==> config.mk <==
export PLATFORM = asap7
export DESIGN_NAME = keypad_scanner
export DESIGN_NICKNAME = d
export VERILOG_FILES = /design/src/rtl/keypad_scanner.sv
export SDC_FILE = /design/constraint.sdc
export NUM_CORES = 1
export LEC_CHECK = 0
export BUFFER_PORTS_ARGS = -buffer_cell BUFx2_ASAP7_75t_R
export CAP_MARGIN = 5
export CORE_ASPECT_RATIO = 0.8
export CORE_MARGIN = 3
export CORE_UTILIZATION = 55
export CORNER = BC
export DETAILED_ROUTE_END_ITERATION = 12
export GPL_TIMING_DRIVEN = 1
export PLACE_DENSITY_LB_ADDON = 0.25
export SLEW_MARGIN = 10
export SYNTH_ARGS = -nofsm -noshare
export SYNTH_HDL_FRONTEND = slang
export SYNTH_SLANG_ARGS = --single-unit
==> constraint.sdc <==
# times in ps, capacitances in fF
create_clock -name clk -period 495 [get_ports clk]
set_input_delay 74.25 -clock clk [delete_from_list [all_inputs] [get_ports clk]]
set_output_delay 74.25 -clock clk [all_outputs]
set_load 2 [all_outputs]
==> src/rtl/keypad_scanner.sv <==
// keypad_scanner: ROWSxCOLS matrix-keypad scanner with tick-based debounce, a key-code
// FIFO on a valid/ready port and a 2-flop enter synchroniser. Define KEYPAD_REPEAT_EN for auto-repeat.
module keypad_scanner #(
    parameter int ROWS         = 4,
    parameter int COLS         = 4,
    parameter int SCAN_DIV     = 1,
    parameter int DEBOUNCE     = 3,
    parameter int FIFO_DEPTH   = 4,
    parameter int REPEAT_DELAY = 50,
    parameter int REPEAT_RATE  = 10
) (
    input  logic                         clk,
    input  logic                         rst_n,
    input  logic [ROWS-1:0]              row,
    output logic [COLS-1:0]              col,
    output logic [$clog2(ROWS*COLS)-1:0] key_code,
    output logic                         key_valid,
    input  logic                         key_ready,
    output logic                         key_held,
    output logic                         overflow,
    input  logic                         enter,
    output logic                         enter_sync
);
    localparam int CW = $clog2(ROWS*COLS);
    localparam int DW = (SCAN_DIV > 1) ? $clog2(SCAN_DIV) : 1;
    localparam int NW = $clog2(DEBOUNCE + 1);
    localparam int AW = $clog2(FIFO_DEPTH);

    typedef enum logic [1:0] {S_IDLE, S_DEBOUNCE, S_HELD, S_RELEASE} state_t;

    state_t          state_q, state_d;
    logic [DW-1:0]   div_q, div_d;
    logic [COLS-1:0] col_q, col_d, col_rot_s;
    logic [NW-1:0]   cnt_q, cnt_d;
    logic [ROWS-1:0] cand_row_q, cand_row_d;
    logic [CW-1:0]   cand_code_q, cand_code_d, code_s;
    logic            push_q, push_d, key_held_q, key_held_d;
    logic [CW-1:0]   mem_q [FIFO_DEPTH];
    logic [CW-1:0]   mem_d [FIFO_DEPTH];
    logic [AW-1:0]   wr_ptr_q, wr_ptr_d, rd_ptr_q, rd_ptr_d;
    logic [AW:0]     count_q, count_d;
    logic [CW-1:0]   key_code_q, key_code_d;
    logic            key_valid_q, key_valid_d, overflow_q, overflow_d;
    logic            enter_meta_q, enter_sync_q;
    logic            tick_s, cand_seen_s, pop_s, full_s, do_push_s;
    int              row_idx_s, col_idx_s;
`ifdef KEYPAD_REPEAT_EN
    localparam int RMAX = (REPEAT_DELAY > REPEAT_RATE) ? REPEAT_DELAY : REPEAT_RATE;
    localparam int RW   = $clog2(RMAX + 1);
    logic [RW-1:0] rep_cnt_q, rep_cnt_d;
    logic          rep_first_q, rep_first_d;
    int            rep_limit_s;
`endif

    assign tick_s      = (div_q == DW'(SCAN_DIV - 1));
    assign div_d       = tick_s ? '0 : div_q + DW'(1);
    assign col_rot_s   = {col_q[COLS-2:0], col_q[COLS-1]};
    assign cand_seen_s = |(row & cand_row_q);

    // Linear code of the sampled key: row index * COLS + parked column index
    always_comb begin
        row_idx_s = 0;
        col_idx_s = 0;
        for (int i = 0; i < ROWS; i++) row_idx_s = row[i] ? i : row_idx_s;
        for (int j = 0; j < COLS; j++) col_idx_s = col_q[j] ? j : col_idx_s;
        code_s = CW'(row_idx_s * COLS + col_idx_s);
    end

    // Scan/debounce FSM next state; only ticks advance it
    always_comb begin
        state_d     = state_q;
        col_d       = col_q;
        cnt_d       = cnt_q;
        cand_row_d  = cand_row_q;
        cand_code_d = cand_code_q;
        push_d      = 1'b0;
`ifdef KEYPAD_REPEAT_EN
        rep_cnt_d   = rep_cnt_q;
        rep_first_d = rep_first_q;
        rep_limit_s = rep_first_q ? REPEAT_DELAY : REPEAT_RATE;
`endif
        if (tick_s) begin
            case (state_q)
                S_IDLE: begin
                    if ($onehot(row)) begin
                        cand_row_d  = row;
                        cand_code_d = code_s;
                        if (DEBOUNCE == 1) begin
                            state_d = S_HELD;
                            push_d  = 1'b1;
                            cnt_d   = '0;
                        end else begin
                            state_d = S_DEBOUNCE;
                            cnt_d   = NW'(1);
                        end
                    end else begin
                        col_d = col_rot_s;
                    end
                end
                S_DEBOUNCE: begin
                    if (row == cand_row_q) begin
                        if (cnt_q + NW'(1) == NW'(DEBOUNCE)) begin
                            state_d = S_HELD;
                            push_d  = 1'b1;
                            cnt_d   = '0;
                        end else begin
                            cnt_d = cnt_q + NW'(1);
                        end
                    end else begin
                        state_d = S_IDLE;
                        col_d   = col_rot_s;
                        cnt_d   = '0;
                    end
                end
                S_HELD: begin
                    if (!cand_seen_s) begin
                        if (DEBOUNCE == 1) begin
                            state_d = S_IDLE;
                            col_d   = col_rot_s;
                            cnt_d   = '0;
                        end else begin
                            state_d = S_RELEASE;
                            cnt_d   = NW'(1);
                        end
                    end else begin
                        state_d = S_HELD;
`ifdef KEYPAD_REPEAT_EN
                        if (rep_cnt_q + RW'(1) == RW'(rep_limit_s)) begin
                            push_d      = 1'b1;
                            rep_cnt_d   = '0;
                            rep_first_d = 1'b0;
                        end else begin
                            rep_cnt_d = rep_cnt_q + RW'(1);
                        end
`endif
                    end
                end
                S_RELEASE: begin
                    if (cand_seen_s) begin
                        state_d = S_HELD;
                        cnt_d   = '0;
                    end else if (cnt_q + NW'(1) == NW'(DEBOUNCE)) begin
                        state_d = S_IDLE;
                        col_d   = col_rot_s;
                        cnt_d   = '0;
                    end else begin
                        cnt_d = cnt_q + NW'(1);
                    end
                end
                default: begin
                    state_d = S_IDLE;
                    col_d   = COLS'(1);
                    cnt_d   = '0;
                end
            endcase
        end else begin
            state_d = state_q;
        end
`ifdef KEYPAD_REPEAT_EN
        // Any entry to or exit from HELD restarts the repeat delay
        if (!(state_q == S_HELD && state_d == S_HELD)) begin
            rep_cnt_d   = '0;
            rep_first_d = 1'b1;
        end else begin
            rep_first_d = rep_first_d;
        end
`endif
        key_held_d = (state_d == S_HELD) || (state_d == S_RELEASE);
    end

    // FIFO bookkeeping; the registered head is rebuilt from the next-state pointers
    always_comb begin
        pop_s       = key_valid_q & key_ready;
        full_s      = (count_q == (AW+1)'(FIFO_DEPTH));
        do_push_s   = push_q & (~full_s | pop_s);
        overflow_d  = push_q & full_s & ~pop_s;
        wr_ptr_d    = wr_ptr_q + AW'(do_push_s);
        rd_ptr_d    = rd_ptr_q + AW'(pop_s);
        count_d     = count_q + (AW+1)'(do_push_s) - (AW+1)'(pop_s);
        key_valid_d = (count_d != '0);
        for (int i = 0; i < FIFO_DEPTH; i++) begin
            mem_d[i] = (do_push_s && wr_ptr_q == AW'(i)) ? cand_code_q : mem_q[i];
        end
        if (count_d == '0) begin
            key_code_d = key_code_q;
        end else if (count_q == '0 || (count_q == (AW+1)'(1) && pop_s)) begin
            key_code_d = cand_code_q;
        end else begin
            key_code_d = mem_q[rd_ptr_d];
        end
    end

    // Control, FIFO and output registers with synchronous active-low reset
    always_ff @(posedge clk) begin
        if (!rst_n) begin
            state_q      <= S_IDLE;
            div_q        <= '0;
            col_q        <= COLS'(1);
            cnt_q        <= '0;
            cand_row_q   <= '0;
            cand_code_q  <= '0;
            push_q       <= 1'b0;
            key_held_q   <= 1'b0;
            wr_ptr_q     <= '0;
            rd_ptr_q     <= '0;
            count_q      <= '0;
            key_code_q   <= '0;
            key_valid_q  <= 1'b0;
            overflow_q   <= 1'b0;
            enter_meta_q <= 1'b0;
            enter_sync_q <= 1'b0;
`ifdef KEYPAD_REPEAT_EN
            rep_cnt_q    <= '0;
            rep_first_q  <= 1'b1;
`endif
        end else begin
            state_q      <= state_d;
            div_q        <= div_d;
            col_q        <= col_d;
            cnt_q        <= cnt_d;
            cand_row_q   <= cand_row_d;
            cand_code_q  <= cand_code_d;
            push_q       <= push_d;
            key_held_q   <= key_held_d;
            wr_ptr_q     <= wr_ptr_d;
            rd_ptr_q     <= rd_ptr_d;
            count_q      <= count_d;
            key_code_q   <= key_code_d;
            key_valid_q  <= key_valid_d;
            overflow_q   <= overflow_d;
            enter_meta_q <= enter;
            enter_sync_q <= enter_meta_q;
`ifdef KEYPAD_REPEAT_EN
            rep_cnt_q    <= rep_cnt_d;
            rep_first_q  <= rep_first_d;
`endif
        end
    end

    // Queue storage needs no reset: occupancy is tracked by count_q
    always_ff @(posedge clk) begin
        mem_q <= mem_d;
    end

    assign col        = col_q;
    assign key_code   = key_code_q;
    assign key_valid  = key_valid_q;
    assign key_held   = key_held_q;
    assign overflow   = overflow_q;
    assign enter_sync = enter_sync_q;
endmodule

==> out/results.txt, run 1 <==
XOR/XNOR share of the synthesized area -> 3.951%
Ys Warns -> 1
Tcrit/Tclk final -> 55.77%
Tmin final -> 276.1 ps
First-pass GRT wire length -> 1.014 mm
GRT Util Overall -> 3.761%
Vias per cell -> 6.943
Largest family of logic cells by synthesized area -> compound AO/OA/AOI/OAI gates
Crit Path Class -> reg -> reg
Max-slew headroom -> 71.27%
Comb power frac -> 36.3%
P_sw -> 150.3 uW
Wire per inst -> 1.826 um
Num CTS Buffers -> 5
Status -> finished, final reports clean
CP Data Required Time -> 526 ps
Mean Syn Cell Area -> 0.1318 um^2
Crit path max-delay family -> compound AO/OA/AOI/OAI gates
Core area -> 64.06 um^2
Syn nets -> 289
Hold-fix buffers, CTS -> 0
Pint -> 301.5 uW
CTS tree -> done
Most frequent cell after synthesis -> DFFHQNx1
Slew Limit Fails -> 0
Cts repair resizes -> 0
Leakage -> 0.02605 uW
# DRC -> 0
Fmax -> 3622 MHz
Maximum fanout along the worst path -> 6
Ys flop type -> DFFHQNx1
Critical path data arrival time -> 307 ps
Worst Hold Class -> reg -> reg
Area leader, netlist -> DFFHQNx1
Initial DRT Pass Iterations -> 3
Synth top area share -> 38.72%
H-Tree Depth -> 2
Final hold vios -> 0
Gpl congestion -> 0.5529
WL final -> 639 um
Power share of the clock group -> 21.5%
DP HPWL -> 493 um
Vias post-DR -> 2,430
Simple-Gate Fraction of Synth Area -> 22.99%
PD cells -> 11,290 nW/um^2
Latest clock arrival within the worst-skew pair -> 43 ps
Reg power frac -> 42.2%
Sequential fraction of the synthesis area -> 38.72%
ANT cells -> 0
Worst path cell trace -> INVx1 -> OR3x1 -> AOI21x1 -> FAx1 -> XNOR2x2 -> XNOR2x2 -> NAND2x1 -> AO21x1 -> OA211x2 -> AOI211x1
Most common cell on crit path -> XNOR2x2
Clock buffer depth -> 2
CTS root buffer -> BUFx2
Pin count of the biggest net entering global routing -> 26
Worst slew pin tran -> 91.92 ps
Synth Instances -> 280
Top Ports -> 20
FF+latch count, synth -> 49
Starting density of the core -> 57.60%
Final Total Pwr -> 451.8 uW
Setup Viol. Count Final -> 0
PortBufs -> 19
Worst vdd ir -> 3.189 mV
Max incr delay on CP -> 58 ps
Num rows -> 26
Post-synth top cells -> 49 x DFFHQNx1, 27 x INVx1, 23 x AND2x2
Die Y -> 13.33 um
Slowest stage cell, crit path -> DFFHQNx1
Worst setup EP type -> flop
Routed Antenna Nets -> 0
Post-CTS Setup Inserts -> 0
Maxcap violations -> 0
Setup repair after global routing missed its margin -> false
Clock skew -> 4.521 ps
Compound-gate portion of the synthesized area -> 28.05%
Clk slew on worst S/H paths -> 35 ps
CTS Sinks -> 49
Total grt overflow -> 0
Filler cell count -> 331
Switch share -> 33.27%
Die W -> 15.16 um
Area Overhead vs Synth -> 8.495%
Fraction of layout cells with a size suffix above 1 -> 35.91%
Setup TNS after final layout -> 0 ps
Initial detailed-routing violation count -> 71
Distinct cell type count of the synthesized netlist -> 38
Nets@finish -> 306
M4 WL -> 58 um
Die area -> 202.0 um^2
Adder-cell share of the synthesized area -> 0.5531%
Synth Cell Area -> 36.90 um^2
Startpoint type of the worst setup path -> flop
Async S/R FF share, synth -> 0%
M3 wirelength from detailed routing -> 286 um
Synth area leaders -> DFFHQNx1 39%, AOI21x1 7.0%, AND2x2 5.5%
Worst path bufs/invs -> 1
Wl on M2 -> 281 um
Vias in the first global route -> 2,150
metal layers:
metal	part of all wire (%)	vias up	global-route usage [%]
M3	45	107	6.488
M1	-	1008	-
M6	0	0	0
M5	2.0	0	0.9057
M2	44	1302	9.059
M4	9.1	13	1.910
M7	0	-	0
final timing paths:
path	startpoint	to	slack, ps	depth (start not counted)
max reg2reg	push_q	key_code[3]	219	10
min reg2reg	enter_meta_q	enter_sync	35	1
min	enter_meta_q	enter_sync	35	1
max	push_q	key_code[3]	219	10
sequential cells by signal, indices dropped and copies added (netlist names), 3 cells and up:
register	flops
cand_code_q	4
mem_q	16
col	4
key_code	4
count_q	3
cand_row_q	4
logic make-up (layout without fill, tap and decap cells):
group | after synthesis | after routing
buffers and inverters | 38 | 56
xor gates and xnor gates | 9 | 9
AOI/OAI and AO/OA | 87 | 87
adders and majority gates | 1 | 1
DFF | 49 | 49
and+or+nand+nor | 95 | 95
other | 1 | 1
stage by stage:
stage                     std cells  hold WS [ps]  setup slack, ps  utilization [%]  cell area [um^2]
after global routing            350         35.59            213.2            62.49             40.04
after detailed placement        342         33.11            182.5            60.95             39.05
after floorplan                 280         32.84            191.5                -             36.90
final                           350         34.88            218.9            62.49             40.04
after global placement          342         33.03            185.9            60.95             39.05
after CTS                       350         34.96            219.1            62.49             40.04
layout by cell type (no fill, tap or decap), types with 2 or more instances in the layout:
| cell type | count |
|---|---|
| BUFx2 | 24 |
| AOI21x1 | 22 |
| OA31x2 | 4 |
| AO21x1 | 14 |
| NOR2x1 | 6 |
| AO32x1 | 3 |
| XNOR2x2 | 4 |
| XOR2x2 | 4 |
| OA211x2 | 14 |
| AND3x1 | 19 |
| DFFHQNx1 | 49 |
| AND4x1 | 5 |
| INVx1 | 27 |
| OA22x2 | 3 |
| OA21x2 | 18 |
| OR3x1 | 17 |
| NAND2x1 | 17 |
| INVx3 | 2 |
| OR2x2 | 4 |
| AOI211x1 | 2 |
| AND2x2 | 23 |
power by group through the flow:
stage                     registers (uW)  logic, uW  clock network, uW
after CTS                            191        165               98.1
after global routing                 192        170                102
final                                191        164               97.2
after floorplan                      194        145                  0
after global placement               197        163                  0
after detailed placement             197        165                  0
worst reg2reg max path, delay by kind of cell (launching register included):
family	cells	stage delay, ps
xor+xnor	2	47
compound gates	4	88
flops	1	58
fa+ha+maj	1	17
buf+inv	1	15
simple gates	2	40
cell type report:
type | count | area [um^2] | share of cell area, %
Tie cell | 1 | 0.04374 | 0.1092
Timing Repair Buffer | 19 | 1.385 | 3.460
Inverter | 29 | 1.312 | 3.277
Sequential cell | 49 | 14.29 | 35.69
Multi-Input combinational cell | 192 | 20.50 | 51.20
Clock buffer | 7 | 0.9185 | 2.294
Clock inverter | 1 | 0.07290 | 0.1821
Tap cell | 52 | 1.516 | 3.787
(Power assumes the default switching activity.)
==> run 2: changes to the inputs <==
--- a/config.mk
+++ b/config.mk
@@ -9,7 +9,7 @@
 export CAP_MARGIN = 5
 export CORE_ASPECT_RATIO = 0.8
 export CORE_MARGIN = 3
-export CORE_UTILIZATION = 55
+export CORE_UTILIZATION = 54
 export CORNER = BC
 export DETAILED_ROUTE_END_ITERATION = 12
 export GPL_TIMING_DRIVEN = 1
==> constraint.sdc (replaced) <==
# times in ps, capacitances in fF
create_clock -name clk -period 240 [get_ports clk]
set_input_delay 36 -clock clk [delete_from_list [all_inputs] [get_ports clk]]
set_output_delay 36 -clock clk [all_outputs]
set_load 2 [all_outputs]
==> out/results.txt, run 2 (same netlist as run 1, synthesis figures left out) <==
CTS root buffer -> BUFx2
Clock buffer depth -> 2 (unchanged)
Worst Hold Class -> in -> reg
Status -> finished, violations left
Fmax -> 4139 MHz (+14%)
M3 Resource Use GR -> 6.827% (+0.34 points)
Die area -> 204.2 um^2 (+1.1%)
Max-slew headroom -> 72.26% (+0.99 points)
Vias in the first global route -> 2,291 (+6.6%)
# DRC -> 0 (unchanged)
Core area -> 64.44 um^2 (+0.59%)
Max incr delay on CP -> 53 ps (-6 ps)
H-Tree Depth -> 2 (unchanged)
CP Data Required Time -> 271 ps (-255 ps)
Die W -> 15.24 um (+0.56%)
Slew Limit Fails -> 0 (unchanged)
Nets@finish -> 316 (+3.3%)
Top Ports -> 20 (unchanged)
M4 Track Usage GR -> 1.842% (-0.067 points)
Tmin final -> 241.6 ps (-34.47 ps)
Crit path max-delay family -> compound AO/OA/AOI/OAI gates
Total grt overflow -> 0 (unchanged)
Worst slew pin tran -> 88.76 ps (-3.161 ps)
Num rows -> 26 (unchanged)
Register with the most flip-flops -> mem_q
Fraction of layout cells with a size suffix above 1 -> 39.29% (+3.4 points)
Finished Layout Cells -> 360 (+2.9%)
Commonest non-fill, non-tap cells in the layout -> 48 x DFFHQNx1, 26 x INVx1, 25 x BUFx2, 23 x AND2x2, 22 x AOI21x1
Final worst slack -> -1.592 ps (-220.5 ps)
Worst vdd ir -> 8.169 mV (+160%)
First-pass GRT wire length -> 1.083 mm (+6.8%)
Setup Viol. Count Final -> 1 (+1)
Max reg flops -> 16 (unchanged)
Post-placement cell count -> 350 (+2.3%)
Latest clock arrival within the worst-skew pair -> 44 ps (about the same)
Critical path data arrival time -> 273 ps (-35 ps)
Pin count of the biggest net entering global routing -> 26 (unchanged)
Worst path bufs/invs -> 0 (-1)
Worst setup EP type -> flop
Filler cell count -> 331 (unchanged)
PortBufs -> 19 (unchanged)
Final core occ -> 63.82% (+1.3 points)
Gpl congestion -> 0.5526 (about the same)
Multi-input combinational cell area -> 20.53 um^2 (+0.14%)
WL final -> 672 um (+5.2%)
Setup TNS after final layout -> -1.592 ps (-1.592 ps)
Startpoint type of the worst setup path -> flop
Worst path cell trace -> OR3x2 -> AOI21x1 -> FAx1 -> XNOR2x2 -> XNOR2x2 -> NAND2x1 -> AO21x2 -> OA211x2 -> AOI211x1
ANT cells -> 0 (unchanged)
GRT Util Overall -> 4.027% (+0.27 points)
Clk slew on worst S/H paths -> 36 ps (about the same)
Routed Antenna Nets -> 0 (unchanged)
Wire per inst -> 1.867 um (+2.2%)
Initial DRT Pass Iterations -> 4 (+1)
Maxcap violations -> 0 (unchanged)
Most common cell after layout, fill and taps aside -> DFFHQNx1
Vias post-DR -> 2,515 (+3.5%)
Final hold vios -> 0 (unchanged)
Tcrit/Tclk final -> 100.7% (+45 points)
Clock skew -> 4.440 ps (-0.08140 ps)
CTS tree -> done
Leakage -> 0.02725 uW (+4.6%)
Maximum fanout along the worst path -> 3 (-3)
M2 global-route usage -> 9.700% (+0.64 points)
Area Overhead vs Synth -> 11.46%
Vias per cell -> 6.986 (+0.62%)
Initial detailed-routing violation count -> 52 (-27%)
Starting density of the core -> 57.26% (-0.34 points)
Failing checks -> setup timing
Gr busiest metal -> M2
Register Area -> 14.30 um^2 (+0.10%)
DP HPWL -> 513.2 um (+4.1%)
PD cells -> 24,420 nW/um^2 (+120%)
Setup repair after global routing missed its margin -> true
Die Y -> 13.39 um (+0.51%)
Slowest stage cell, crit path -> DFFHQNx2
Crit Path Class -> reg -> reg
Num CTS Buffers -> 5 (unchanged)
Worst R2R Setup Slack -> -2 ps (-221 ps)
Most common cell on crit path -> XNOR2x2
CTS Sinks -> 49 (unchanged)
-- run 2: cell count changes in the layout (fill, tap and decap cells not counted) --
| cell | before | now |
|---|---|---|
| BUFx3 | 0 | 9 |
| AO21x1 | 14 | 13 |
| AO21x2 | 1 | 2 |
| BUFx12 | 0 | 1 |
| INVx1 | 27 | 26 |
| BUFx4f | 1 | 0 |
| INVx6 | 0 | 1 |
| OR3x2 | 0 | 1 |
| OR3x1 | 17 | 16 |
| DFFHQNx1 | 49 | 48 |
| BUFx2 | 24 | 25 |
| DFFHQNx2 | 0 | 1 |
-- run 2: final cells by class --
class | instances | share of cell area, %
sequential | 49 | 34.77
multi-input combinational | 192 | 49.91
clock inverter | 1 | 0.2836
inverter | 29 | 3.261
tie | 1 | 0.1063
timing repair buffer | 29 | 5.459
tap | 52 | 3.687
clock buffer | 7 | 2.517
-- run 2: metal layers --
| metal | vias to the layer above | share of wire, % | routed length, um |
|---|---|---|---|
| M1 | 1028 | - | - |
| M5 | 0 | 3.3 | 22 |
| M2 | 1360 | 43 | 291 |
| M7 | - | 0 | 0 |
| M4 | 16 | 9.5 | 64 |
| M3 | 111 | 44 | 294 |
| M6 | 0 | 0 | 0 |
-- run 2: final timing paths --
path | cells after the start | from | to
max | 9 | key_valid | key_code[3]
min | 3 | enter | enter_meta_q
max reg2reg | 9 | key_valid | key_code[3]
min reg2reg | 1 | enter_meta_q | enter_sync
-- run 2: per-stage QoR --
step           hold slack (ps)  worst slack [ps]  instance area (um^2)  total power (uW)
2_1_floorplan            32.84            -9.081                 37.02             700.6
3_5_place_dp             33.46           -0.6558                 39.80             786.8
5_1_grt                  11.16            -5.189                 41.13              1032
3_3_place_gp             33.20             2.008                 39.80             783.1
6_report                 13.47            -1.592                 41.13              1005
4_1_cts                 0.8585           -0.6105                 41.06              1007
-- run 2: worst min-delay path, stage by stage --
cell    delay [ps]
BUFx2           10
BUFx2           12
AND2x2          13
-- run 2: report_power, final --
part,internal [uW],switching (uW),leakage [uW]
sequential,360,31.8,0.00733
clock,117,110,0.00100
combinational,200,185,0.0189
total,677,327,0.0273
-- run 2: timing repair --
action                                  4_1_cts  5_1_grt
pin swaps                                     2        0
gates resized for setup                       1        0
hold buffers                                  0        1
endpoints found under the setup margin        1        1
setup buffers                                 1        0
endpoints found under the hold margin         0        1
==> run 3: changes to the inputs <==
--- a/config.mk
+++ b/config.mk
@@ -5,7 +5,7 @@
 export SDC_FILE = /design/constraint.sdc
 export NUM_CORES = 1
 export LEC_CHECK = 0
-export BUFFER_PORTS_ARGS = -buffer_cell BUFx2_ASAP7_75t_R
+export BUFFER_PORTS_ARGS = -buffer_cell BUFx4_ASAP7_75t_R
 export CAP_MARGIN = 5
 export CORE_ASPECT_RATIO = 0.8
 export CORE_MARGIN = 3
@@ -14,6 +14,7 @@
 export DETAILED_ROUTE_END_ITERATION = 12
 export GPL_TIMING_DRIVEN = 1
 export PLACE_DENSITY_LB_ADDON = 0.25
+export SKIP_CTS_REPAIR_TIMING = 1
 export SLEW_MARGIN = 10
 export SYNTH_ARGS = -nofsm -noshare
 export SYNTH_HDL_FRONTEND = slang
==> out/results.txt, run 3 (same netlist as run 1, synthesis figures left out) <==
Status -> finished, final reports clean
Tmin final -> 238.3 ps (-3.253 ps)
Total grt overflow -> 0 (unchanged)
Worst Hold Class -> in -> reg
GRT Util Overall -> 4.034% (+0.0068 points)
Reg power frac -> 40.0% (+1.0 points)
Fin area -> 41.41 um^2 (+0.67%)
Hold Crit Start -> enter
Max incr delay on CP -> 53 ps (about the same)
Die area -> 204.2 um^2 (unchanged)
Pin count of the biggest net entering global routing -> 26 (unchanged)
Gr busiest metal -> M2
First-pass GRT wire length -> 1.088 mm (+0.46%)
Most common cell on crit path -> XNOR2x2
Slew Limit Fails -> 0 (unchanged)
Worst vdd ir -> 8.499 mV (+4.0%)
Vias per cell -> 6.933 (-0.76%)
Worst r2r src -> key_valid
Clock skew -> 4.108 ps (-0.3315 ps)
Register with the most flip-flops -> mem_q
ANT cells -> 0 (unchanged)
Wire per inst -> 1.864 um (-0.17%)
Core area -> 64.44 um^2 (unchanged)
P_sw -> 313.6 uW (-4.2%)
Final hold vios -> 0 (unchanged)
Clk slew on worst S/H paths -> 32 ps (-4 ps)
M3 Resource Use GR -> 6.768% (-0.059 points)
Latest clock arrival within the worst-skew pair -> 42 ps (-2 ps)
Max-slew headroom -> 71.93% (-0.33 points)
Clock buffer depth -> 2 (unchanged)
Setup repair after global routing missed its margin -> true
Worst setup EP type -> flop
CTS tree -> done
Area after DPL -> 40.36 um^2 (+1.4%)
M4 Track Usage GR -> 1.474% (-0.37 points)
Top Ports -> 20 (unchanged)
Final Hold Slack -> 8.628 ps (-4.845 ps)
Num CTS Buffers -> 5 (unchanged)
Max reg flops -> 16 (unchanged)
Critical path data arrival time -> 270 ps (-3 ps)
Die W -> 15.24 um (unchanged)
Worst slew pin tran -> 89.82 ps (+1.057 ps)
WL final -> 669 um (-0.45%)
Worst Hold Endpoint -> enter_meta_q
H-Tree Depth -> 2 (unchanged)
Startpoint type of the worst setup path -> flop
Maxcap violations -> 0 (unchanged)
Worst-case reg-to-reg path depth -> 9 (unchanged)
Leakage -> 0.02759 uW (+1.2%)
Setup TNS after final layout -> 0 ps (+1.592 ps)
CP Data Required Time -> 272 ps (about the same)
Power share of the clock group -> 19.8% (-2.9 points)
Hold depth -> 2 (-1)
Worst path cell trace -> OR3x2 -> AOI21x1 -> FAx1 -> XNOR2x2 -> XNOR2x2 -> NAND2x1 -> AO21x2 -> OA211x2 -> AOI211x1
Worst R2R Setup Slack -> 2 ps (+3 ps)
Num rows -> 26 (unchanged)
Routed Antenna Nets -> 0 (unchanged)
Initial detailed-routing violation count -> 65 (+25%)
Starting density of the core -> 57.26% (unchanged)
M2 global-route usage -> 10.26% (+0.56 points)
Maximum fanout along the worst path -> 4 (+1)
Gpl congestion -> 0.5518 (-0.14%)
Slowest stage cell, crit path -> DFFHQNx2
Tcrit/Tclk final -> 99.31% (-1.4 points)
Setup Viol. Count Final -> 0 (-1)
PD cells -> 23,650 nW/um^2 (-3.2%)
Pint -> 665.8 uW (-1.7%)
Area Overhead vs Synth -> 12.21%
Crit Path Class -> reg -> reg
CTS root buffer -> BUFx2
Nets@finish -> 315 (-0.32%)
Vias post-DR -> 2,489 (-1.0%)
Die Y -> 13.39 um (unchanged)
Switch share -> 32.02% (-0.57 points)
# DRC -> 0 (unchanged)
Fraction of layout cells with a size suffix above 1 -> 39.09% (-0.20 points)
PortBufs -> 19 (unchanged)
Most common cell after layout, fill and taps aside -> DFFHQNx1
Fmax -> 4196 MHz (+1.4%)
Initial DRT Pass Iterations -> 4 (unchanged)
Comb power frac -> 40.2% (+1.8 points)
Critical R2R Capture -> key_code[3]
Final core occ -> 64.25% (+0.43 points)
Vias in the first global route -> 2,288 (-0.13%)
DP HPWL -> 523.4 um (+2.0%)
Commonest non-fill, non-tap cells in the layout -> 48 x DFFHQNx1, 26 x INVx1, 23 x AND2x2, 22 x AOI21x1
CTS Sinks -> 49 (unchanged)
## run 3: per-stage QoR
stage / total power, uW / worst slack [ps] / instances
global route: 1009 / -3.531 / 359
floorplan: 700.6 / -9.081 / 280
global placement: 794.8 / 0.07465 / 350
CTS: 982.2 / 0.05479 / 358
detailed placement: 798.0 / -1.381 / 350
finish: 979.4 / 1.662 / 359
## run 3: layout make-up
class,instances,area [um^2]
fill,339,23.04
multi-input combinational,192,20.53
sequential,49,14.30
timing repair buffer,28,2.726
tap,52,1.516
inverter,29,1.341
clock buffer,8,0.9477
tie,1,0.04374
## run 3: worst max-delay path by stage
stage	slack (ps)	start	endpoint
final	2	key_valid	key_code[3]
after global routing	-4	key_valid	key_code[3]
after CTS	0.05	push_q	key_code[3]
after detailed placement	-1	key_ready	key_code[3]
after global placement	0.07	key_ready	key_code[3]
after floorplan	-9	key_ready	key_code[3]
## run 3: power groups by stage
stage	combinational (uW)	sequential [uW]	clock (uW)
6_report	394	392	194
5_1_grt	412	394	203
4_1_cts	395	392	195
3_5_place_dp	394	404	0
3_3_place_gp	391	404	0
2_1_floorplan	300	400	0
## run 3: routing by layer
| metal | routed length [um] | up-vias |
|---|---|---|
| M4 | 63 | 17 |
| M3 | 285 | 138 |
| M2 | 300 | 1309 |
| M5 | 20 | 0 |
| M7 | 0 | - |
| M6 | 0 | 0 |
| M1 | - | 1025 |
## run 3: critical path, delay by kind of cell (launching register included)
kind | cells | cell delay (ps)
AO/OA/AOI/OAI | 4 | 70
XOR/XNOR | 2 | 47
adder cells (fa/ha/maj) | 1 | 16
flip-flops | 1 | 53
AND/OR/NAND/NOR | 2 | 42
